This design was run with a modified .lib file in place of the original IHP SG13G2 PDK's. Gate delays, capacitances and power were changed (see the excerpt below), so these are not the results of the original IHP SG13G2. The PDK's .lef, .gds and wire RC files are unchanged.

<file path="src/rtl/fft_frame_ctrl_if.sv">
// Stream channels between the FFT frame sequencer and its neighbours:
// config word to the core, upstream samples, core data in/out and downstream ready.
interface fft_frame_ctrl_if;
    logic [23:0] cfg_tdata;
    logic        cfg_tvalid;
    logic        cfg_tready;

    logic [31:0] src_tdata;
    logic        src_tvalid;
    logic        src_tready;

    logic [31:0] fft_in_tdata;
    logic        fft_in_tvalid;
    logic        fft_in_tlast;
    logic        fft_in_tready;

    logic        fft_out_tvalid;
    logic        fft_out_tlast;
    logic        fft_out_tready;

    logic        snk_tready;

    // Sequencer side
    modport master (
        output cfg_tdata, cfg_tvalid,
        input  cfg_tready,
        input  src_tdata, src_tvalid,
        output src_tready,
        output fft_in_tdata, fft_in_tvalid, fft_in_tlast,
        input  fft_in_tready,
        input  fft_out_tvalid, fft_out_tlast,
        output fft_out_tready,
        input  snk_tready
    );

    // Core / source / sink side
    modport slave (
        input  cfg_tdata, cfg_tvalid,
        output cfg_tready,
        output src_tdata, src_tvalid,
        input  src_tready,
        input  fft_in_tdata, fft_in_tvalid, fft_in_tlast,
        output fft_in_tready,
        output fft_out_tvalid, fft_out_tlast,
        input  fft_out_tready,
        output snk_tready
    );
endinterface

</file>
<file path="src/rtl/fft_frame_ctrl.sv">
// FFT frame sequencer: issues one config word, gates one N-sample frame into the core,
// counts N results back out, and reports done, frame count and a sticky error.
module fft_frame_ctrl #(
    parameter int unsigned LOG2_N    = 3,
    parameter logic [14:0] SCALE_SCH = 15'h0220
) (
    input  logic                    aclk,
    input  logic                    rst_n,
    input  logic                    start,
    input  logic                    fwd,
    input  logic                    clr_err,
    fft_frame_ctrl_if.master        bus,
    input  logic                    ev_tlast_missing,
    input  logic                    ev_tlast_unexpected,
    output logic                    busy,
    output logic                    done,
    output logic                    err,
    output logic [15:0]             frame_cnt
);

    if (LOG2_N < 3 || LOG2_N > 16) begin : g_bad_log2_n
        $error("fft_frame_ctrl: LOG2_N must be in 3..16");
    end

    typedef enum logic [1:0] {StIdle, StCfg, StLoad, StUnload} state_e;

    localparam logic [LOG2_N-1:0] LastBeat   = '1;
    localparam logic [4:0]        Log2NField = 5'(LOG2_N);

    state_e              state_q, state_d;
    logic [23:0]         cfg_tdata_q, cfg_tdata_d;
    logic [LOG2_N-1:0]   in_cnt_q, in_cnt_d;
    logic [LOG2_N-1:0]   out_cnt_q, out_cnt_d;
    logic                err_q, err_d;
    logic                done_q, done_d;
    logic [15:0]         frame_cnt_q, frame_cnt_d;

    logic in_load, out_open;
    logic in_hs, out_hs, out_last, core_event;
    logic err_set, abort;

    assign in_load  = (state_q == StLoad);
    assign out_open = (state_q == StLoad) || (state_q == StUnload);

    // In-path is a pure combinational gate; nothing is buffered here.
    always_comb begin
        bus.cfg_tvalid     = (state_q == StCfg);
        bus.cfg_tdata      = cfg_tdata_q;
        bus.src_tready     = in_load & bus.fft_in_tready;
        bus.fft_in_tvalid  = in_load & bus.src_tvalid;
        bus.fft_in_tdata   = in_load ? bus.src_tdata : '0;
        bus.fft_in_tlast   = in_load & (in_cnt_q == LastBeat);
        bus.fft_out_tready = out_open & bus.snk_tready;
    end

    assign in_hs      = bus.fft_in_tvalid & bus.fft_in_tready;
    assign out_hs     = bus.fft_out_tvalid & bus.fft_out_tready;
    assign out_last   = (out_cnt_q == LastBeat);
    assign core_event = ev_tlast_missing | ev_tlast_unexpected;

    always_comb begin
        state_d     = state_q;
        cfg_tdata_d = cfg_tdata_q;
        in_cnt_d    = in_cnt_q;
        out_cnt_d   = out_cnt_q;
        done_d      = 1'b0;
        frame_cnt_d = frame_cnt_q;
        err_set     = 1'b0;
        abort       = 1'b0;

        unique case (state_q)
            StIdle: begin
                if (start && !err_q && !clr_err) begin
                    state_d     = StCfg;
                    cfg_tdata_d = {SCALE_SCH, fwd, 3'b000, Log2NField};
                end
            end
            StCfg: begin
                if (bus.cfg_tvalid && bus.cfg_tready) begin
                    state_d = StLoad;
                end
            end
            StLoad: begin
                if (in_hs) begin
                    in_cnt_d = in_cnt_q + 1'b1;
                    if (in_cnt_q == LastBeat) begin
                        state_d = StUnload;
                    end
                end
            end
            StUnload: begin
            end
            default: state_d = StIdle;
        endcase

        // Result counting runs in both LOAD and UNLOAD; the counter wraps to 0 on the last beat.
        if (out_hs) begin
            out_cnt_d = out_cnt_q + 1'b1;
            if (state_q == StUnload && out_last) begin
                state_d     = StIdle;
                done_d      = 1'b1;
                frame_cnt_d = frame_cnt_q + 16'd1;
                err_set     = !bus.fft_out_tlast;
            end else if (bus.fft_out_tlast && !out_last) begin
                err_set = 1'b1;
                abort   = 1'b1;
            end
        end

        // A core event overrides a frame end arriving in the same cycle.
        if (state_q != StIdle && core_event) begin
            err_set     = 1'b1;
            abort       = 1'b1;
            done_d      = 1'b0;
            frame_cnt_d = frame_cnt_q;
        end

        if (abort) begin
            state_d   = StIdle;
            in_cnt_d  = '0;
            out_cnt_d = '0;
        end

        if (err_set) begin
            err_d = 1'b1;
        end else if (clr_err) begin
            err_d = 1'b0;
        end else begin
            err_d = err_q;
        end
    end

    always_ff @(posedge aclk or negedge rst_n) begin
        if (!rst_n) begin
            state_q     <= StIdle;
            cfg_tdata_q <= '0;
            in_cnt_q    <= '0;
            out_cnt_q   <= '0;
            err_q       <= 1'b0;
            done_q      <= 1'b0;
            frame_cnt_q <= '0;
        end else begin
            state_q     <= state_d;
            cfg_tdata_q <= cfg_tdata_d;
            in_cnt_q    <= in_cnt_d;
            out_cnt_q   <= out_cnt_d;
            err_q       <= err_d;
            done_q      <= done_d;
            frame_cnt_q <= frame_cnt_d;
        end
    end

    assign busy      = (state_q != StIdle);
    assign done      = done_q;
    assign err       = err_q;
    assign frame_cnt = frame_cnt_q;

    a_done_single: assert property (@(posedge aclk) disable iff (!rst_n) done |=> !done);

    a_cfg_hold: assert property (@(posedge aclk) disable iff (!rst_n)
        bus.cfg_tvalid && !bus.cfg_tready && !core_event
        |=> bus.cfg_tvalid && $stable(bus.cfg_tdata));

endmodule

</file>
<file path="src/flat_wrapper.sv">
// flat-port wrapper written by rule: the top's interface ports become plain ports
module fft_frame_ctrl_flat 
#(
    parameter int unsigned LOG2_N    = 3,
    parameter logic [14:0] SCALE_SCH = 15'h0220
)
  (aclk, rst_n, start, fwd, clr_err, ev_tlast_missing, ev_tlast_unexpected, busy, done, err, frame_cnt, bus_cfg_tdata, bus_cfg_tvalid, bus_cfg_tready, bus_src_tdata, bus_src_tvalid, bus_src_tready, bus_fft_in_tdata, bus_fft_in_tvalid, bus_fft_in_tlast, bus_fft_in_tready, bus_fft_out_tvalid, bus_fft_out_tlast, bus_fft_out_tready, bus_snk_tready);
  fft_frame_ctrl_if bus_i ();
  input  logic aclk;
  input  logic rst_n;
  input  logic start;
  input  logic fwd;
  input  logic clr_err;
  input  logic ev_tlast_missing;
  input  logic ev_tlast_unexpected;
  output logic busy;
  output logic done;
  output logic err;
  output logic [15:0] frame_cnt;
  output wire logic [$bits(bus_i.cfg_tdata)-1:0] bus_cfg_tdata;
  output wire logic [$bits(bus_i.cfg_tvalid)-1:0] bus_cfg_tvalid;
  input wire logic [$bits(bus_i.cfg_tready)-1:0] bus_cfg_tready;
  input wire logic [$bits(bus_i.src_tdata)-1:0] bus_src_tdata;
  input wire logic [$bits(bus_i.src_tvalid)-1:0] bus_src_tvalid;
  output wire logic [$bits(bus_i.src_tready)-1:0] bus_src_tready;
  output wire logic [$bits(bus_i.fft_in_tdata)-1:0] bus_fft_in_tdata;
  output wire logic [$bits(bus_i.fft_in_tvalid)-1:0] bus_fft_in_tvalid;
  output wire logic [$bits(bus_i.fft_in_tlast)-1:0] bus_fft_in_tlast;
  input wire logic [$bits(bus_i.fft_in_tready)-1:0] bus_fft_in_tready;
  input wire logic [$bits(bus_i.fft_out_tvalid)-1:0] bus_fft_out_tvalid;
  input wire logic [$bits(bus_i.fft_out_tlast)-1:0] bus_fft_out_tlast;
  output wire logic [$bits(bus_i.fft_out_tready)-1:0] bus_fft_out_tready;
  input wire logic [$bits(bus_i.snk_tready)-1:0] bus_snk_tready;
  assign bus_cfg_tdata = bus_i.cfg_tdata;
  assign bus_cfg_tvalid = bus_i.cfg_tvalid;
  assign bus_i.cfg_tready = bus_cfg_tready;
  assign bus_i.src_tdata = bus_src_tdata;
  assign bus_i.src_tvalid = bus_src_tvalid;
  assign bus_src_tready = bus_i.src_tready;
  assign bus_fft_in_tdata = bus_i.fft_in_tdata;
  assign bus_fft_in_tvalid = bus_i.fft_in_tvalid;
  assign bus_fft_in_tlast = bus_i.fft_in_tlast;
  assign bus_i.fft_in_tready = bus_fft_in_tready;
  assign bus_i.fft_out_tvalid = bus_fft_out_tvalid;
  assign bus_i.fft_out_tlast = bus_fft_out_tlast;
  assign bus_fft_out_tready = bus_i.fft_out_tready;
  assign bus_i.snk_tready = bus_snk_tready;
  fft_frame_ctrl #(.LOG2_N(LOG2_N), .SCALE_SCH(SCALE_SCH)) u_core (.aclk(aclk), .rst_n(rst_n), .start(start), .fwd(fwd), .clr_err(clr_err), .bus(bus_i), .ev_tlast_missing(ev_tlast_missing), .ev_tlast_unexpected(ev_tlast_unexpected), .busy(busy), .done(done), .err(err), .frame_cnt(frame_cnt));
endmodule
</file>
<file path="config.mk">
export PLATFORM = ihp-sg13g2
export DESIGN_NAME = fft_frame_ctrl_flat
export DESIGN_NICKNAME = d
export VERILOG_FILES = /design/src/rtl/fft_frame_ctrl_if.sv /design/src/rtl/fft_frame_ctrl.sv /design/src/flat_wrapper.sv
export SDC_FILE = /design/constraint.sdc
export NUM_CORES = 1
export LEC_CHECK = 0
export ABC_AREA = 1
export BUFFER_PORTS_ARGS = -buffer_cell sg13g2_buf_4
export CORE_AREA = 17 17 97 100
export DETAILED_ROUTE_END_ITERATION = 10
export DIE_AREA = 0 0 114 117
export GPL_ROUTABILITY_DRIVEN = 0
export HOLD_SLACK_MARGIN = 0.03
export LIB_FILES = /design/modified/sg13g2_stdcell_typ_1p20V_25C.lib
export PLACE_DENSITY = 0.86
export SYNTH_ARGS = -nofsm -noshare
export SYNTH_HDL_FRONTEND = slang
export SYNTH_SLANG_ARGS = --single-unit
</file>
<file path="constraint.sdc">
create_clock -name aclk -period 2.3 [get_ports aclk]
set_input_delay 0 -clock aclk [delete_from_list [all_inputs] [get_ports aclk]]
set_output_delay 0 -clock aclk [all_outputs]
set_load 0.01 [all_outputs]
</file>
<file path="ihp-sg13g2_excerpts/config.mk">
# From ihp-sg13g2/config.mk (excerpt)
# A value set with ?= is a default, which the design's own settings replace.
export DONT_USE_CELLS += \
sg13g2_lgcp_1 \
sg13g2_sighold \
sg13g2_slgcp_1 \
sg13g2_dfrbp_2
export IO_PLACER_V ?= Metal2
export IO_PLACER_H ?= Metal3
export MIN_ROUTING_LAYER    ?= Metal2
export MAX_ROUTING_LAYER    ?= Metal5
</file>
<file path="ihp-sg13g2_excerpts/tech.lef">
# From ihp-sg13g2/lef/sg13g2_tech.lef (excerpt)
LAYER Metal1
  TYPE ROUTING ;
  DIRECTION HORIZONTAL ;
  PITCH 0.42 ;
  WIDTH 0.16 ;
END Metal1
LAYER Metal2
  TYPE ROUTING ;
  DIRECTION VERTICAL ;
  PITCH 0.48 ;
  WIDTH 0.20 ;
END Metal2
LAYER Metal3
  TYPE ROUTING ;
  DIRECTION HORIZONTAL ;
  PITCH 0.42 ;
  WIDTH 0.20 ;
END Metal3
LAYER Metal4
  TYPE ROUTING ;
  DIRECTION VERTICAL ;
  PITCH 0.48 ;
  WIDTH 0.20 ;
END Metal4
LAYER Metal5
  TYPE ROUTING ;
  DIRECTION HORIZONTAL ;
  PITCH 0.42 ;
  WIDTH 0.20 ;
END Metal5
# From ihp-sg13g2/lef/sg13g2_stdcell.lef (excerpt)
SITE CoreSite
  CLASS CORE ;
  SIZE 0.48 BY 3.78 ;
END CoreSite
</file>
<file path="ihp-sg13g2_excerpts/setRC.tcl">
# From ihp-sg13g2/setRC.tcl (excerpt)
# Resistance in kohm and capacitance in pF, per um of wire. Final timing uses extracted values instead.
set_layer_rc -layer Metal2 -resistance 2.53519E-03 -capacitance 1.69121E-04
set_layer_rc -layer Metal3 -resistance 1.54329E-03 -capacitance 1.82832E-04
set_layer_rc -layer Metal4 -resistance 6.31424E-04 -capacitance 1.66454E-04
set_layer_rc -layer Metal5 -resistance 6.84051E-04 -capacitance 8.57431E-05
set_wire_rc -signal -resistance 2.07259E-03 -capacitance 1.73072E-04
set_wire_rc -clock -resistance 2.48603E-03 -capacitance 1.44812E-04
</file>
<file path="ihp-sg13g2_excerpts/modified/cells.lib">
/* Modified .lib (not the original IHP SG13G2 values) */
/* An excerpt, not the whole library; the values are the modified ones that the flow read. It holds,
   for a selection of cell families, the type with the most total area after synthesis of run 1.
   Some cells of the worst setup path after layout of run 1 are included. Delay tables are given for
   some arcs of that path, cut to the rows and columns near its slews and loads. The other tables
   are samples, cut to their first index points. Other cells, attributes and tables are omitted. */
/* /design/modified/sg13g2_stdcell_typ_1p20V_25C.lib (modified) */
library (sg13g2_stdcell_typ_1p20V_25C) {
  delay_model : table_lookup;
  capacitive_load_unit (1,pf);
  leakage_power_unit : "1pW";
  time_unit : "1ns";
  voltage_unit : "1V";
  nom_voltage : 1.2;
  power_lut_template (POWER_7x7ds1) {
    variable_1 : input_transition_time;
    variable_2 : total_output_net_capacitance;
  }
  lu_table_template (TIMING_DELAY_7x7ds1) {
    variable_1 : input_net_transition;
    variable_2 : total_output_net_capacitance;
  }
  power_lut_template (passive_POWER_7x1ds1) {
    variable_1 : input_transition_time;
  }
  cell (sg13g2_a21oi_1) {
    area : 9.072;
    cell_leakage_power : 78.9891;
    pin (Y) {
      direction : "output";
      function : "!((A1*A2)+B1)";
      timing () {
        related_pin : "A1";
        timing_sense : negative_unate;
        timing_type : combinational;
        cell_rise (TIMING_DELAY_7x7ds1) {
          index_1 ("0.0186, 0.0966, 0.174");
          index_2 ("0.001, 0.0234, 0.039");
          values ( \
            "0.0436265, 0.166194, 0.249924", \
            "0.0675625, 0.196381, 0.280506", \
            "0.080665, 0.22176, 0.306956" \
          );
        }
      }
    }
    pin (A1) {
      direction : "input";
      capacitance : 0.00313448;
      rise_capacitance : 0.00310536;
      fall_capacitance : 0.0031636;
    }
    pin (A2) {
      direction : "input";
      capacitance : 0.00317147;
      rise_capacitance : 0.00321965;
      fall_capacitance : 0.00312329;
    }
    pin (B1) {
      direction : "input";
      capacitance : 0.00299342;
      rise_capacitance : 0.00306675;
      fall_capacitance : 0.0029201;
    }
  }
  cell (sg13g2_and2_1) {
    area : 9.072;
    cell_leakage_power : 173.389;
    pin (X) {
      direction : "output";
      function : "(A*B)";
      timing () {
        related_pin : "B";
        timing_sense : positive_unate;
        timing_type : combinational;
        cell_rise (TIMING_DELAY_7x7ds1) {
          index_1 ("0.0186, 0.0966, 0.174");
          index_2 ("0.001, 0.0234, 0.039");
          values ( \
            "0.0623607, 0.122942, 0.161301", \
            "0.0895682, 0.150844, 0.189253", \
            "0.108117, 0.170447, 0.208906" \
          );
        }
      }
    }
    pin (A) {
      direction : "input";
      capacitance : 0.00350873;
      rise_capacitance : 0.00351123;
      fall_capacitance : 0.00350622;
    }
    pin (B) {
      direction : "input";
      capacitance : 0.00349985;
      rise_capacitance : 0.00357351;
      fall_capacitance : 0.00342618;
    }
  }
  cell (sg13g2_buf_1) {
    area : 7.2576;
    cell_leakage_power : 136.793;
    pin (X) {
      direction : "output";
      function : "A";
      timing () {
        related_pin : "A";
        timing_sense : positive_unate;
        timing_type : combinational;
        cell_rise (TIMING_DELAY_7x7ds1) {
          index_1 ("0.0186, 0.0966, 0.174");
          index_2 ("0.001, 0.0234");
          values ( \
            "0.0492039, 0.114162", \
            "0.0821446, 0.147736", \
            "0.10275, 0.169071" \
          );
        }
      }
    }
    pin (A) {
      direction : "input";
      capacitance : 0.00296504;
      rise_capacitance : 0.00300348;
      fall_capacitance : 0.00292661;
    }
  }
  cell (sg13g2_dfrbpq_1) {
    area : 48.9888;
    cell_leakage_power : 403.308;
    pin (Q) {
      direction : "output";
      function : "IQ";
      timing () {
        related_pin : "CLK";
        timing_sense : non_unate;
        timing_type : rising_edge;
        cell_rise (TIMING_DELAY_7x7ds1) {
          index_1 ("0.0186, 0.0966, 0.174");
          index_2 ("0.001, 0.0234");
          values ( \
            "0.139118, 0.197185", \
            "0.172556, 0.231135", \
            "0.195401, 0.253873" \
          );
        }
      }
    }
    pin (CLK) {
      direction : "input";
      capacitance : 0.00268659;
      rise_capacitance : 0.00288027;
      fall_capacitance : 0.00246063;
      internal_power () {
        rise_power (passive_POWER_7x1ds1) {
          index_1 ("0.0186, 0.0966, 0.174");
          values ( \
            "0.0082851, 0.00799537, 0.00801517" \
          );
        }
      }
    }
    pin (D) {
      direction : "input";
      capacitance : 0.00137703;
      rise_capacitance : 0.00136724;
      fall_capacitance : 0.00138683;
    }
    pin (RESET_B) {
      direction : "input";
      capacitance : 0.00493406;
      rise_capacitance : 0.00494369;
      fall_capacitance : 0.00492603;
    }
    ff (IQ,IQN) {
      clear : "RESET_B'";
      clocked_on : "CLK";
      next_state : "D";
    }
  }
  cell (sg13g2_inv_1) {
    area : 5.4432;
    cell_leakage_power : 49.1425;
    pin (Y) {
      direction : "output";
      function : "!(A)";
      timing () {
        related_pin : "A";
        timing_sense : negative_unate;
        timing_type : combinational;
        cell_rise (TIMING_DELAY_7x7ds1) {
          index_1 ("0.0186, 0.0966");
          index_2 ("0.001, 0.0234");
          values ( \
            "0.0232381, 0.0959335", \
            "0.0450117, 0.143938" \
          );
        }
      }
      internal_power () {
        related_pin : "A";
        rise_power (POWER_7x7ds1) {
          index_1 ("0.0186, 0.0966, 0.174");
          index_2 ("0.001, 0.0234");
          values ( \
            "0.00110841, 0.00142535", \
            "0.00110808, 0.00124892", \
            "0.00124202, 0.00120826" \
          );
        }
      }
    }
    pin (A) {
      direction : "input";
      capacitance : 0.0040431;
      rise_capacitance : 0.00411607;
      fall_capacitance : 0.00397015;
    }
  }
  cell (sg13g2_mux2_1) {
    area : 18.144;
    cell_leakage_power : 224.168;
    pin (X) {
      direction : "output";
      function : "(!S*A0)+(S*A1)";
      timing () {
        related_pin : "A0";
        timing_sense : positive_unate;
        timing_type : combinational;
        cell_rise (TIMING_DELAY_7x7ds1) {
          index_1 ("0.0186, 0.0966, 0.174");
          index_2 ("0.001, 0.0234, 0.039");
          values ( \
            "0.122865, 0.232691, 0.301725", \
            "0.178094, 0.288438, 0.357622", \
            "0.215678, 0.327411, 0.396817" \
          );
        }
      }
    }
    pin (A0) {
      direction : "input";
      capacitance : 0.00350349;
      rise_capacitance : 0.00355699;
      fall_capacitance : 0.00344998;
    }
    pin (A1) {
      direction : "input";
      capacitance : 0.00363461;
      rise_capacitance : 0.00368789;
      fall_capacitance : 0.00358132;
    }
    pin (S) {
      direction : "input";
      capacitance : 0.00636339;
      rise_capacitance : 0.0064217;
      fall_capacitance : 0.00630508;
    }
  }
  cell (sg13g2_nand2_1) {
    area : 7.2576;
    cell_leakage_power : 56.0595;
    pin (Y) {
      direction : "output";
      function : "!(A*B)";
      internal_power () {
        related_pin : "B";
        rise_power (POWER_7x7ds1) {
          index_1 ("0.0186, 0.0966, 0.174");
          index_2 ("0.001, 0.0234");
          values ( \
            "0.00141943, 0.00152679", \
            "0.00130842, 0.00142773", \
            "0.00139308, 0.00138286" \
          );
        }
      }
    }
    pin (A) {
      direction : "input";
      capacitance : 0.00294365;
      rise_capacitance : 0.00298619;
      fall_capacitance : 0.0029011;
    }
    pin (B) {
      direction : "input";
      capacitance : 0.00303768;
      rise_capacitance : 0.00315795;
      fall_capacitance : 0.0029174;
    }
  }
  cell (sg13g2_nand3_1) {
    area : 9.072;
    pin (Y) {
      direction : "output";
      function : "!(A*B*C)";
      timing () {
        related_pin : "A";
        timing_sense : negative_unate;
        timing_type : combinational;
        cell_fall (TIMING_DELAY_7x7ds1) {
          index_1 ("0.0966, 0.174, 0.3294");
          index_2 ("0.001, 0.0234, 0.039");
          values ( \
            "0.0728916, 0.227935, 0.326208", \
            "0.0899149, 0.264945, 0.365163", \
            "0.113553, 0.326767, 0.43693" \
          );
        }
      }
      timing () {
        related_pin : "C";
        timing_sense : negative_unate;
        timing_type : combinational;
        cell_fall (TIMING_DELAY_7x7ds1) {
          index_1 ("0.0186, 0.0966");
          index_2 ("0.001, 0.0234, 0.039");
          values ( \
            "0.0600087, 0.202139, 0.299715", \
            "0.0870375, 0.234951, 0.333051" \
          );
        }
      }
    }
    pin (A) {
      direction : "input";
      capacitance : 0.00293737;
      rise_capacitance : 0.00297405;
      fall_capacitance : 0.00290068;
    }
    pin (B) {
      direction : "input";
      capacitance : 0.00306968;
      rise_capacitance : 0.00317721;
      fall_capacitance : 0.00296215;
    }
    pin (C) {
      direction : "input";
      capacitance : 0.00303875;
      rise_capacitance : 0.00316226;
      fall_capacitance : 0.00291525;
    }
  }
  cell (sg13g2_nand4_1) {
    area : 10.8864;
    pin (Y) {
      direction : "output";
      function : "!(A*B*C*D)";
      timing () {
        related_pin : "A";
        timing_sense : negative_unate;
        timing_type : combinational;
        cell_fall (TIMING_DELAY_7x7ds1) {
          index_1 ("0.0966, 0.174");
          index_2 ("0.001, 0.0234, 0.039");
          values ( \
            "0.087448, 0.282976, 0.412088", \
            "0.106788, 0.317882, 0.447807" \
          );
        }
      }
    }
    pin (A) {
      direction : "input";
      capacitance : 0.00292845;
      rise_capacitance : 0.00296052;
      fall_capacitance : 0.00289637;
    }
    pin (B) {
      direction : "input";
      capacitance : 0.00307055;
      rise_capacitance : 0.00316912;
      fall_capacitance : 0.00297196;
    }
    pin (C) {
      direction : "input";
      capacitance : 0.00308965;
      rise_capacitance : 0.00320119;
      fall_capacitance : 0.00297811;
    }
    pin (D) {
      direction : "input";
      capacitance : 0.00305933;
      rise_capacitance : 0.0031837;
      fall_capacitance : 0.00293497;
    }
  }
  cell (sg13g2_nor2_1) {
    area : 7.2576;
    cell_leakage_power : 117.751;
    pin (Y) {
      direction : "output";
      function : "!(A+B)";
    }
    pin (A) {
      direction : "input";
      capacitance : 0.00301027;
      rise_capacitance : 0.00298206;
      fall_capacitance : 0.00303849;
    }
    pin (B) {
      direction : "input";
      capacitance : 0.00288987;
      rise_capacitance : 0.00296284;
      fall_capacitance : 0.00281689;
    }
  }
  cell (sg13g2_nor2b_2) {
    area : 12.7008;
    pin (Y) {
      direction : "output";
      function : "!(A+!B_N)";
      timing () {
        related_pin : "A";
        timing_sense : negative_unate;
        timing_type : combinational;
        cell_rise (TIMING_DELAY_7x7ds1) {
          index_1 ("0.0966, 0.174, 0.3294, 0.6408");
          index_2 ("0.001, 0.0468, 0.078");
          values ( \
            "0.0718274, 0.28314, 0.40958", \
            "0.0863845, 0.330151, 0.458394", \
            "0.106612, 0.41113, 0.552766", \
            "0.132693, 0.533357, 0.708336" \
          );
        }
      }
    }
    pin (A) {
      direction : "input";
      capacitance : 0.00561493;
      rise_capacitance : 0.0057697;
      fall_capacitance : 0.00546018;
    }
    pin (B_N) {
      direction : "input";
      capacitance : 0.00265367;
      rise_capacitance : 0.00269777;
      fall_capacitance : 0.00260956;
    }
  }
  cell (sg13g2_o21ai_1) {
    area : 9.072;
    cell_leakage_power : 121.574;
    pin (Y) {
      direction : "output";
      function : "!((A1+A2)*B1)";
      timing () {
        related_pin : "A2";
        timing_sense : negative_unate;
        timing_type : combinational;
        cell_rise (TIMING_DELAY_7x7ds1) {
          index_1 ("0.174, 0.3294");
          index_2 ("0.001, 0.0234");
          values ( \
            "0.0976878, 0.258116", \
            "0.124493, 0.316343" \
          );
        }
      }
    }
    pin (A1) {
      direction : "input";
      capacitance : 0.00337155;
      rise_capacitance : 0.00346418;
      fall_capacitance : 0.00327892;
    }
    pin (A2) {
      direction : "input";
      capacitance : 0.0033406;
      rise_capacitance : 0.00352754;
      fall_capacitance : 0.00315366;
    }
    pin (B1) {
      direction : "input";
      capacitance : 0.00320963;
      rise_capacitance : 0.00329962;
      fall_capacitance : 0.00311964;
    }
  }
  cell (sg13g2_or3_1) {
    area : 12.7008;
    cell_leakage_power : 147.527;
    pin (X) {
      direction : "output";
      function : "(A+B+C)";
      timing () {
        related_pin : "A";
        timing_sense : positive_unate;
        timing_type : combinational;
        cell_rise (TIMING_DELAY_7x7ds1) {
          index_1 ("0.0186, 0.0966");
          index_2 ("0.001, 0.0234");
          values ( \
            "0.0735943, 0.150705", \
            "0.120204, 0.197764" \
          );
        }
      }
    }
    pin (A) {
      direction : "input";
      capacitance : 0.0031909;
      rise_capacitance : 0.00320392;
      fall_capacitance : 0.0031779;
    }
    pin (B) {
      direction : "input";
      capacitance : 0.00310898;
      rise_capacitance : 0.00315419;
      fall_capacitance : 0.00306378;
    }
    pin (C) {
      direction : "input";
      capacitance : 0.00295579;
      rise_capacitance : 0.00307425;
      fall_capacitance : 0.00283734;
    }
  }
  cell (sg13g2_tielo) {
    area : 7.2576;
    cell_leakage_power : 46.8569;
    pin (L_LO) {
      direction : "output";
      function : "0";
    }
  }
  cell (sg13g2_xnor2_1) {
    area : 14.5152;
    cell_leakage_power : 253.197;
    pin (Y) {
      direction : "output";
      function : "!(A^B)";
      timing () {
        related_pin : "A";
        timing_sense : non_unate;
        timing_type : combinational;
        cell_rise (TIMING_DELAY_7x7ds1) {
          index_1 ("0.0186, 0.0966, 0.174");
          index_2 ("0.001, 0.0234, 0.039");
          values ( \
            "0.0614676, 0.210649, 0.312272", \
            "0.0925897, 0.246999, 0.349033", \
            "0.111923, 0.278395, 0.381311" \
          );
        }
      }
    }
    pin (A) {
      direction : "input";
      capacitance : 0.00685858;
      rise_capacitance : 0.00689908;
      fall_capacitance : 0.00681809;
    }
    pin (B) {
      direction : "input";
      capacitance : 0.00620774;
      rise_capacitance : 0.00623372;
      fall_capacitance : 0.00618175;
    }
  }
}
</file>
(results with the modified .lib)
; ---- After elaboration in Yosys (flattened, before gate mapping)
; Cells that the tools add are included.
; W data, S select, Z words.
[op_classes]
n_addsub = 3
n_eq_ne = 5
muxes = 26
n_bitwise = 8
n_reduce_logical = 20
[op_table]
columns = op, n
row1 = $mux W32, 1
row2 = $add A16 B1 Y16 const B, 1
row3 = $mux W3, 5
row4 = $mux W2, 7
row5 = $mux W1, 12
row6 = $reduce_bool A2 Y1, 5
row7 = $add A3 B1 Y3 const B, 2
row8 = $and A1 B1 Y1, 6
row9 = $eq A3 B3 Y1 const B, 2
row10 = $logic_and A1 B1 Y1, 6
row11 = $pmux W2 S3, 1
row12 = $eq A2 B2 Y1 const B, 2
row13 = $logic_not A1 Y1, 4
row14 = $reduce_and A2 Y1, 2
row15 = $reduce_and A3 Y1, 1
row16 = $eq A2 B1 Y1 const B, 1
row17 = $logic_not A2 Y1, 1
row18 = $logic_or A1 B1 Y1, 1
row19 = $not A1 Y1, 1
row20 = $or A1 B1 Y1, 1
[word_totals]
reg_bits = 30
inputBits = 45
out_inout_bits = 80
elab_cells = 69

; ---- Longest topological paths before layout
; Gate-level depths: netlist of run 1.
[logic_depth]
word_depth = 9
ltp_mapped = 11
depth_no_buf = 11

; ---- Worst setup path before layout of run 1
; OpenSTA, ideal clock, no wires.
[synth_timing]
path_type = flip-flop to flip-flop
from = register u_core.state_q[1]
to = register u_core.frame_cnt_q[15], in the netlist u_core.frame_cnt[15]
setup_time_ns = 0.103
arrival_ns = 1.494
required_ns = 2.197
path_slack_ns = 0.703
path_stages_with_launch = 10
path_buffers = 0
synth_period_minus_slack_ns = 1.597
path_cell_list = dfrbpq_1 -> and2_1 -> and2_1 -> nand3_1 -> nor2_2 -> nand4_1 -> nor2b_2 -> nand4_1 -> o21ai_1 -> and2_1
[synth_between]
elab_chain_cells = 5
elab_cells_between_ends = 10
[synth_rtl]
columns = element, line_no
row1 = from (decl), fft_frame_ctrl.sv:30  ; state_e state_q, state_d;
row2 = from (signal assigned), fft_frame_ctrl.sv:135  ; state_q <= StIdle;
row3 = from (signal assigned), fft_frame_ctrl.sv:143  ; state_q <= state_d;
row4 = $eq A2 B2 Y1, fft_frame_ctrl.sv:43  ; assign out_open = (state_q == StLoad) || (state_q == StUnload);
row5 = $logic_or A1 B1 Y1 *, fft_frame_ctrl.sv:43
row6 = $and A1 B1 Y1 *, fft_frame_ctrl.sv:53  ; bus.fft_out_tready = out_open & bus.snk_tready;
row7 = named net bus_fft_out_tready, flat_wrapper.sv:32  ; output wire logic [$bits(bus_i.fft_out_tready)-1:0] bus_fft_out_tready;
row8 = $and A1 B1 Y1 *, fft_frame_ctrl.sv:57  ; assign out_hs = bus.fft_out_tvalid & bus.fft_out_tready;
row9 = $reduce_and A3 Y1 (no source line) *, -
row10 = to (signal assigned), fft_frame_ctrl.sv:149  ; frame_cnt_q <= frame_cnt_d;
row11 = to (decl), fft_frame_ctrl.sv:36  ; logic [15:0] frame_cnt_q, frame_cnt_d;
; The timed path passes the listed nets; every way through them passes the cells marked *.
; A chain may end at the register's enable or synchronous reset.

; ---- Worst setup path after layout of run 1
[layout_timing]
from = register u_core.out_cnt_q[2]
to = register u_core.frame_cnt_q[15], in the netlist u_core.frame_cnt[15]
[layout_between]
elab_chain_cells = 3
[layout_rtl]
columns = element, line_no
row1 = from (decl), fft_frame_ctrl.sv:33  ; logic [LOG2_N-1:0] out_cnt_q, out_cnt_d;
row2 = from (signal assigned), fft_frame_ctrl.sv:146  ; out_cnt_q <= out_cnt_d;
row3 = $eq A3 B3 Y1, fft_frame_ctrl.sv:58  ; assign out_last = (out_cnt_q == LastBeat);
row4 = $logic_and A1 B1 Y1, fft_frame_ctrl.sv:99  ; if (state_q == StUnload && out_last) begin
row5 = $reduce_and A3 Y1 (no source line), -
; Every way passes these cells.

; ---- Use of the excerpt's cells after synthesis of run 1
[synth_cell_usage]
columns = cell_type, n, total_area_um2
row1 = dfrbpq_1, 28, 1371.7
row2 = nand2_1, 48, 348.4
row3 = inv_1, 49, 266.7
row4 = buf_1, 25, 181.4
row5 = xnor2_1, 8, 116.1
row6 = nand4_1, 6, 65.3
row7 = nor2_1, 9, 65.3
row8 = a21oi_1, 7, 63.5
row9 = o21ai_1, 7, 63.5
row10 = nand3_1, 5, 45.4
row11 = nor2b_2, 3, 38.1
row12 = and2_1, 4, 36.3
row13 = mux2_1, 1, 18.1
row14 = or3_1, 1, 12.7
row15 = tielo, 1, 7.3
row16 = types not in the excerpt (11), 20, 214.1
row17 = all cells, 222, 2913.9

; ---- Cell delays on the worst setup path of the routed design of run 1
; Extracted parasitics: loads include the wires, and delays are computed at the effective capacitance, not at the whole load.
[layout_path_start]
path_type = flip-flop to flip-flop
launch_clk_at_ns = 0.1993
[layout_arcs]
columns = cell_type, pins, edge_in_out, input_wire_delay_ns, input_transition_ns, load_pF, arc_delay_ns
row1 = dfrbpq_1, CLK to Q, rise to rise, 0.0000, 0.0466, 0.0145, 0.1862
row2 = nand3_1, C to Y, rise to fall, 0.0001, 0.0600, 0.0114, 0.1417
row3 = nor2b_2, A to Y, fall to rise, 0.0001, 0.1221, 0.0093, 0.1170
row4 = nand3_1, A to Y, rise to fall, 0.0000, 0.0992, 0.0255, 0.2420
row5 = nor2_2, B to Y, fall to rise, 0.0003, 0.2393, 0.0148, 0.1922
row6 = nand4_1, A to Y, rise to fall, 0.0001, 0.1586, 0.0175, 0.2559
row7 = nor2b_2, A to Y, fall to rise, 0.0002, 0.2420, 0.0138, 0.1707
row8 = nand4_1, A to Y, rise to fall, 0.0002, 0.1449, 0.0146, 0.2242
row9 = o21ai_1, A2 to Y, fall to rise, 0.0001, 0.2094, 0.0046, 0.1306
row10 = and2_1, B to X, rise to rise, 0.0000, 0.0972, 0.0015, 0.0912
[layout_path_end]
arrival_ns = 1.9521
required_ns = 2.4003
path_slack_ns = 0.4482

(results with the modified .lib)
==> results of run 1 <==
-- cell usage after synthesis, drive strengths merged (4+ instances only) --
cell / number / area, um^2
xnor2: 8 / 116
and2: 4 / 36.3
nand4: 6 / 65.3
nand2: 49 / 359
dfrbpq: 28 / 1370
inv: 52 / 292
buf: 25 / 181
a21oi: 7 / 63.5
nor2: 10 / 76.2
nor2b: 6 / 65.3
xor2: 4 / 58.1
nor3: 4 / 36.3
nand3: 5 / 45.4
o21ai: 7 / 63.5
-- stage by stage --
| stage | area (um^2) | hold slack, ps |
|---|---|---|
| 2_1_floorplan | 3040 | 72.5 |
| 3_5_place_dp | 4450 | 157 |
| 4_1_cts | 4570 | 39.5 |
| 6_report | 4570 | 45.3 |
| 3_3_place_gp | 4450 | 157 |
| 5_1_grt | 4570 | 41.2 |
-- sequential cells by signal (all words and copies together), names as in the netlist --
name / count
u_core.done: 1
u_core.err: 1
u_core.bus.cfg_tdata: 2
u_core.in_cnt_q: 3
u_core.out_cnt_q: 3
u_core.state_q: 2
u_core.frame_cnt: 16
-- cells by family (layout without fill, tap and decap cells) --
family                    Yosys count  count (layout)  synth area share
buffers and inverters              77             174             0.163
and+or+nand+nor                    89              89             0.255
AOI/OAI and AO/OA                  14              14            0.0436
DFF                                28              28             0.471
other                               1              19           0.00249
muxes                               1               1           0.00623
xor gates and xnor gates           12              12            0.0598
-- layer usage --
| metal | vias to the layer above | share of wire |
|---|---|---|
| Metal1 | 875 | - |
| Metal2 | 661 | 0.42 |
| Metal3 | 28 | 0.56 |
| Metal4 | 0 | 0.021 |
| Metal5 | - | 0 |
-- worst paths after layout --
path | from | to | depth (start not counted) | slack (ps)
setup reg to reg | u_core.out_cnt_q[2] | u_core.frame_cnt[15] | 9 | 450
hold / removal | clr_err | u_core.err | 4 | 50
max in group asynchronous | rst_n | u_core.done | 5 | 1340
hold reg to reg | u_core.frame_cnt[5] | u_core.frame_cnt[5] | 1 | 290
setup / recovery | u_core.out_cnt_q[2] | u_core.frame_cnt[15] | 9 | 450
min in group asynchronous | rst_n | u_core.frame_cnt[9] | 2 | 350
-- power by group --
part	internal, W	switching [W]	total (W)
Combinational	0.000202	0.000272	0.000475
Sequential	0.000556	0.0000349	0.000591
Clock	0.0000651	0.0000961	0.000161
-- worst max-delay path, stage by stage (launching register included) --
cell      delay [ps]
dfrbpq_1         190
nand3_1          140
nor2b_2          120
nand3_1          240
nor2_2           190
nand4_1          260
nor2b_2          170
nand4_1          220
o21ai_1          130
and2_1            90
-- area by class of cell --
cell class	count	area [um^2]	area share
Timing Repair Buffer	117	1640	0.358
Sequential cell	28	1370	0.300
Multi-Input combinational cell	116	1060	0.232
Inverter	52	292	0.0639
Tie cell	19	138	0.0301
Clock buffer	5	72.6	0.0159
==> results.cfg, run 1 <==
[sta]
relSlewSlack = 0.843
finalSetupViolCount = 0
worst_slew_pin_slew_ps = 394
fin_crit_sh = 0.805
timing.fmax_ghz = 0.540
finalClockSkew_ps = 2.88
hold_viol_final = 0
drv_slew = 0
setup_tns_ps = 0
finalCriticalPeriod_ps = 1850
drv_fanout = 0
rsz0062_at_grt = no
fin_ws_ps = 448

[drt]
num_vias = 1564
first_pass_iters = 4
drt-total-wl_mm = 7.83
post-route-drc-count = 0
viasPerCell = 4.64
avgRoutedWirePerCell_um = 23.2
drt.antenna.violating_nets = 0
wl_metal3_mm = 4.37
wl_metal4_um = 163
wl_metal2_mm = 3.30
drt_iter0_drc = 84

[clock_tree]
post-cts-setup-buffers = 0
clk_pin_slew_worst_paths_ps = 50
ctsHoldBuffers = 3
cts_made_buffers = 5
cts_tree = built
clock_latency_ps = 200
clock_path_buffers = 2
cts_sinks = 28
cts-resized-gates = 0
clockRootBuffer = buf_4
htreeDepth = 2

[pwr]
leakagePower_nw = 139
ir_drop_mv = 2.69
power.total_w = 0.00123
p_per_area_mw_per_mm2 = 268

[synthesis]
ys_types = 26
synth-seq-cells = 28
ys_seq_area_frac = 0.471
synthFlopType = dfrbpq_1
ys_warn_count = 1
syn_area_mm2 = 0.00291
postSynthAreaPerCell_um2 = 13.1
syn_inst = 222

[die]
pin_count = 125
std_cell_rows = 21
n_tap_cell = 0
fp.dieW_um = 114
fp.dieArea_mm2 = 0.0133
die_h_um = 117
start_util = 0.461
core_mm2 = 0.00633

[global_route]
antenna_found_initial = 0
grt-ovfl-total = 0
metal4_usage = 0
grt.total_usage = 0.0771
grt_pass1_wl_mm = 11.3
grt_pass1_vias = 1569
globalRoutemetal2Util = 0.162
grt_start_max_net_pins = 9
grt.busiest_layer = Metal2
grt_use_metal3 = 0.147

[outcome]
outcome = completed

[finish]
fillers = 314
stdcell_count = 337
fin_util = 0.723
diodes = 0
area_growth_syn_to_layout_pct = 57.0
final_cell_mix = buf_4 (110), inv_1 (49), nand2_1 (48), dfrbpq_1 (28), tielo (19)
drive_gt1_frac = 0.350
final_net_count = 384
final_common_cell = buf_4

[setup_path]
end_kind = register
cp_max_fo = 3
critPathKind = reg2reg
arrival_ps = 1950
cp.required_ps = 2400
crit_path_start_kind = register

[placement]
port_buffers = 105
dp_hpwl_mm = 6.87
place_ws_ps = 465
dp.cells = 329

[flow_run]
drv_cap = 0

[min_path]
hp-class = in2reg
Power figures use the tool's default switching activity.
==> inputs of run 2 (changes only) <==
--- a/config.mk
+++ b/config.mk
@@ -7,13 +7,13 @@
 export LEC_CHECK = 0
 export ABC_AREA = 1
 export BUFFER_PORTS_ARGS = -buffer_cell sg13g2_buf_4
-export CORE_AREA = 17 17 97 100
+export CORE_AREA = 17 17 101 104
 export DETAILED_ROUTE_END_ITERATION = 10
-export DIE_AREA = 0 0 114 117
+export DIE_AREA = 0 0 118 121
 export GPL_ROUTABILITY_DRIVEN = 0
 export HOLD_SLACK_MARGIN = 0.03
 export LIB_FILES = /design/modified/sg13g2_stdcell_typ_1p20V_25C.lib
-export PLACE_DENSITY = 0.86
+export PLACE_DENSITY = 0.79
 export SYNTH_ARGS = -nofsm -noshare
 export SYNTH_HDL_FRONTEND = slang
 export SYNTH_SLANG_ARGS = --single-unit
==> constraint.sdc (replaced) <==
create_clock -name aclk -period 1.85 [get_ports aclk]
set_input_delay 0 -clock aclk [delete_from_list [all_inputs] [get_ports aclk]]
set_output_delay 0 -clock aclk [all_outputs]
set_load 0.01 [all_outputs]
(results with the modified .lib)
==> run 2 against run 1 <==
  * Fmax grew 12%
  * Sequential share of layout area fell by 0.29 points
  * Worst setup slack lost 260 ps
  * Worst hold slack got worse by 1.2 ps
  * Clock-buffer cell count unchanged
  * Sequential cell count did not move
  * Total power up 25%
  * Non-clock buffer count up 5
  * Clock skew grew 5.6 ps
  * Design area is 0.99% higher
  * Final cell count rose by 1.5%
  * Die area up 7.0%
  * Critical endpoint is now u_core.frame_cnt[13]
  * Largest cell class unchanged
==> results.cfg, run 2 (same netlist as run 1, synthesis figures left out) <==
[min_path]
hp-class = in2reg
min_from = clr_err

[finish]
largest_reg_flops = 16
final_cell_mix = buf_4 (111), inv_1 (49), nand2_1 (48), dfrbpq_1 (28), tielo (19)
drive_gt1_frac = 0.351
fin_util = 0.665
final_net_count = 389
diodes = 0
area_growth_syn_to_layout_pct = 58.5
final_common_cell = buf_4

[die]
pin_count = 125
start_util = 0.420
fp.dieW_um = 118
std_cell_rows = 22
n_tap_cell = 0
die_h_um = 121
fp.dieArea_mm2 = 0.0143
core_mm2 = 0.00695

[clock_tree]
cts_made_buffers = 5
clk_pin_slew_worst_paths_ps = 50
clockRootBuffer = buf_4
cts_sinks = 28
clock_latency_ps = 210
cts_tree = built
clock_path_buffers = 2
htreeDepth = 2

[sta]
rsz0062_at_grt = no
drv_fanout = 0
fin_crit_sh = 0.896
relSlewSlack = 0.862
worst_slew_pin_slew_ps = 345
setup_tns_ps = 0
hold_viol_final = 0
timing.fmax_ghz = 0.604
drv_slew = 0
finalCriticalPeriod_ps = 1660
finalClockSkew_ps = 8.44
finalSetupViolCount = 0

[pwr]
ir_drop_mv = 2.31
p_per_area_mw_per_mm2 = 331
leakagePower_nw = 166

[drt]
drt_iter0_drc = 114
viasPerCell = 4.57
post-route-drc-count = 0
wl_metal4_um = 23
num_vias = 1563
first_pass_iters = 4
wl_metal3_mm = 4.35
drt.antenna.violating_nets = 0
wl_metal2_mm = 3.39
drt-total-wl_mm = 7.76
avgRoutedWirePerCell_um = 22.7

[setup_path]
worstReg2RegStart = u_core.out_cnt_q[0]
cp.required_ps = 1950
end_kind = register
startpoint = u_core.out_cnt_q[0]
critPathKind = reg2reg
arrival_ps = 1750
cp_max_fo = 3
crit_path_start_kind = register

[placement]
port_buffers = 105
dp_hpwl_mm = 6.79

[global_route]
grt_pass1_vias = 1580
grt_start_max_net_pins = 9
grt_pass1_wl_mm = 11.4
grt-ovfl-total = 0
antenna_found_initial = 0
grt.total_usage = 0.0746

[outcome]
outcome = completed

[flow_run]
drv_cap = 0
-- run 2: changes by cell type in the layout (fill, tap and decap cells not counted) --
cell / previous run / this run
buf_1: 9 / 12
buf_2: 0 / 1
buf_4: 110 / 111
-- run 2: critical path: stages, from the launching register on --
cell and delay (ps):
dfrbpq_1 190, nand3_1 150, nor2b_2 120, nand3_1 110, buf_4 100, nor2_2 110
nand4_1 200, nor2b_2 150, nand4_1 130, buf_2 120, buf_1 70, xnor2_1 90
-- run 2: routing by layer --
layer   track usage  up-vias  share of wire
Metal1            -      879              -
Metal2        0.155      676           0.44
Metal3        0.144        8           0.56
Metal4            0        0         0.0030
Metal5            0        -              0
-- run 2: cell type report --
cell class / count / area [um^2]
Fill cell: 372 / 2330
Multi-Input combinational cell: 116 / 1060
Tie cell: 19 / 138
Clock buffer: 5 / 72.6
Sequential cell: 28 / 1370
Timing Repair Buffer: 122 / 1680
Inverter: 52 / 292
-- run 2: through the flow --
stage | hold WS (ps) | worst slack (ps) | total power [W] | area (um^2) | instances
2_1_floorplan | 72.5 | 253 | 0.000998 | 3040 | 240
3_3_place_gp | 154 | 156 | 0.00131 | 4450 | 328
3_5_place_dp | 154 | 43.7 | 0.00133 | 4450 | 328
4_1_cts | 37.5 | 35.9 | 0.00154 | 4570 | 336
5_1_grt | 30.9 | 43.5 | 0.00163 | 4620 | 342
6_report | 44.1 | 193 | 0.00153 | 4620 | 342
-- run 2: what timing repair did --
action | 4_1_cts | 5_1_grt
resized for setup | 0 | 0
setup endpoints to repair | 0 | 4
setup buffers | 0 | 6
endpoints found under the hold margin | 7 | 0
hold buffers | 3 | 0
-- run 2: path summary, 6_finish.rpt --
path	end	slack, ps	depth (start not counted)
setup / recovery	u_core.frame_cnt[13]	190	11
hold / removal	u_core.err	40	4
setup reg to reg	u_core.frame_cnt[13]	190	11
hold reg to reg	u_core.frame_cnt[3]	290	1
max in group asynchronous	u_core.out_cnt_q[1]	980	4
min in group asynchronous	u_core.frame_cnt[11]	360	2
-- run 2: where the power goes --
group | switching (W) | total, W | internal [W]
combinational | 0.000336 | 0.000587 | 0.000251
sequential | 0.0000457 | 0.000736 | 0.000691
clock | 0.000127 | 0.000208 | 0.0000811
total | 0.000508 | 0.00153 | 0.00102
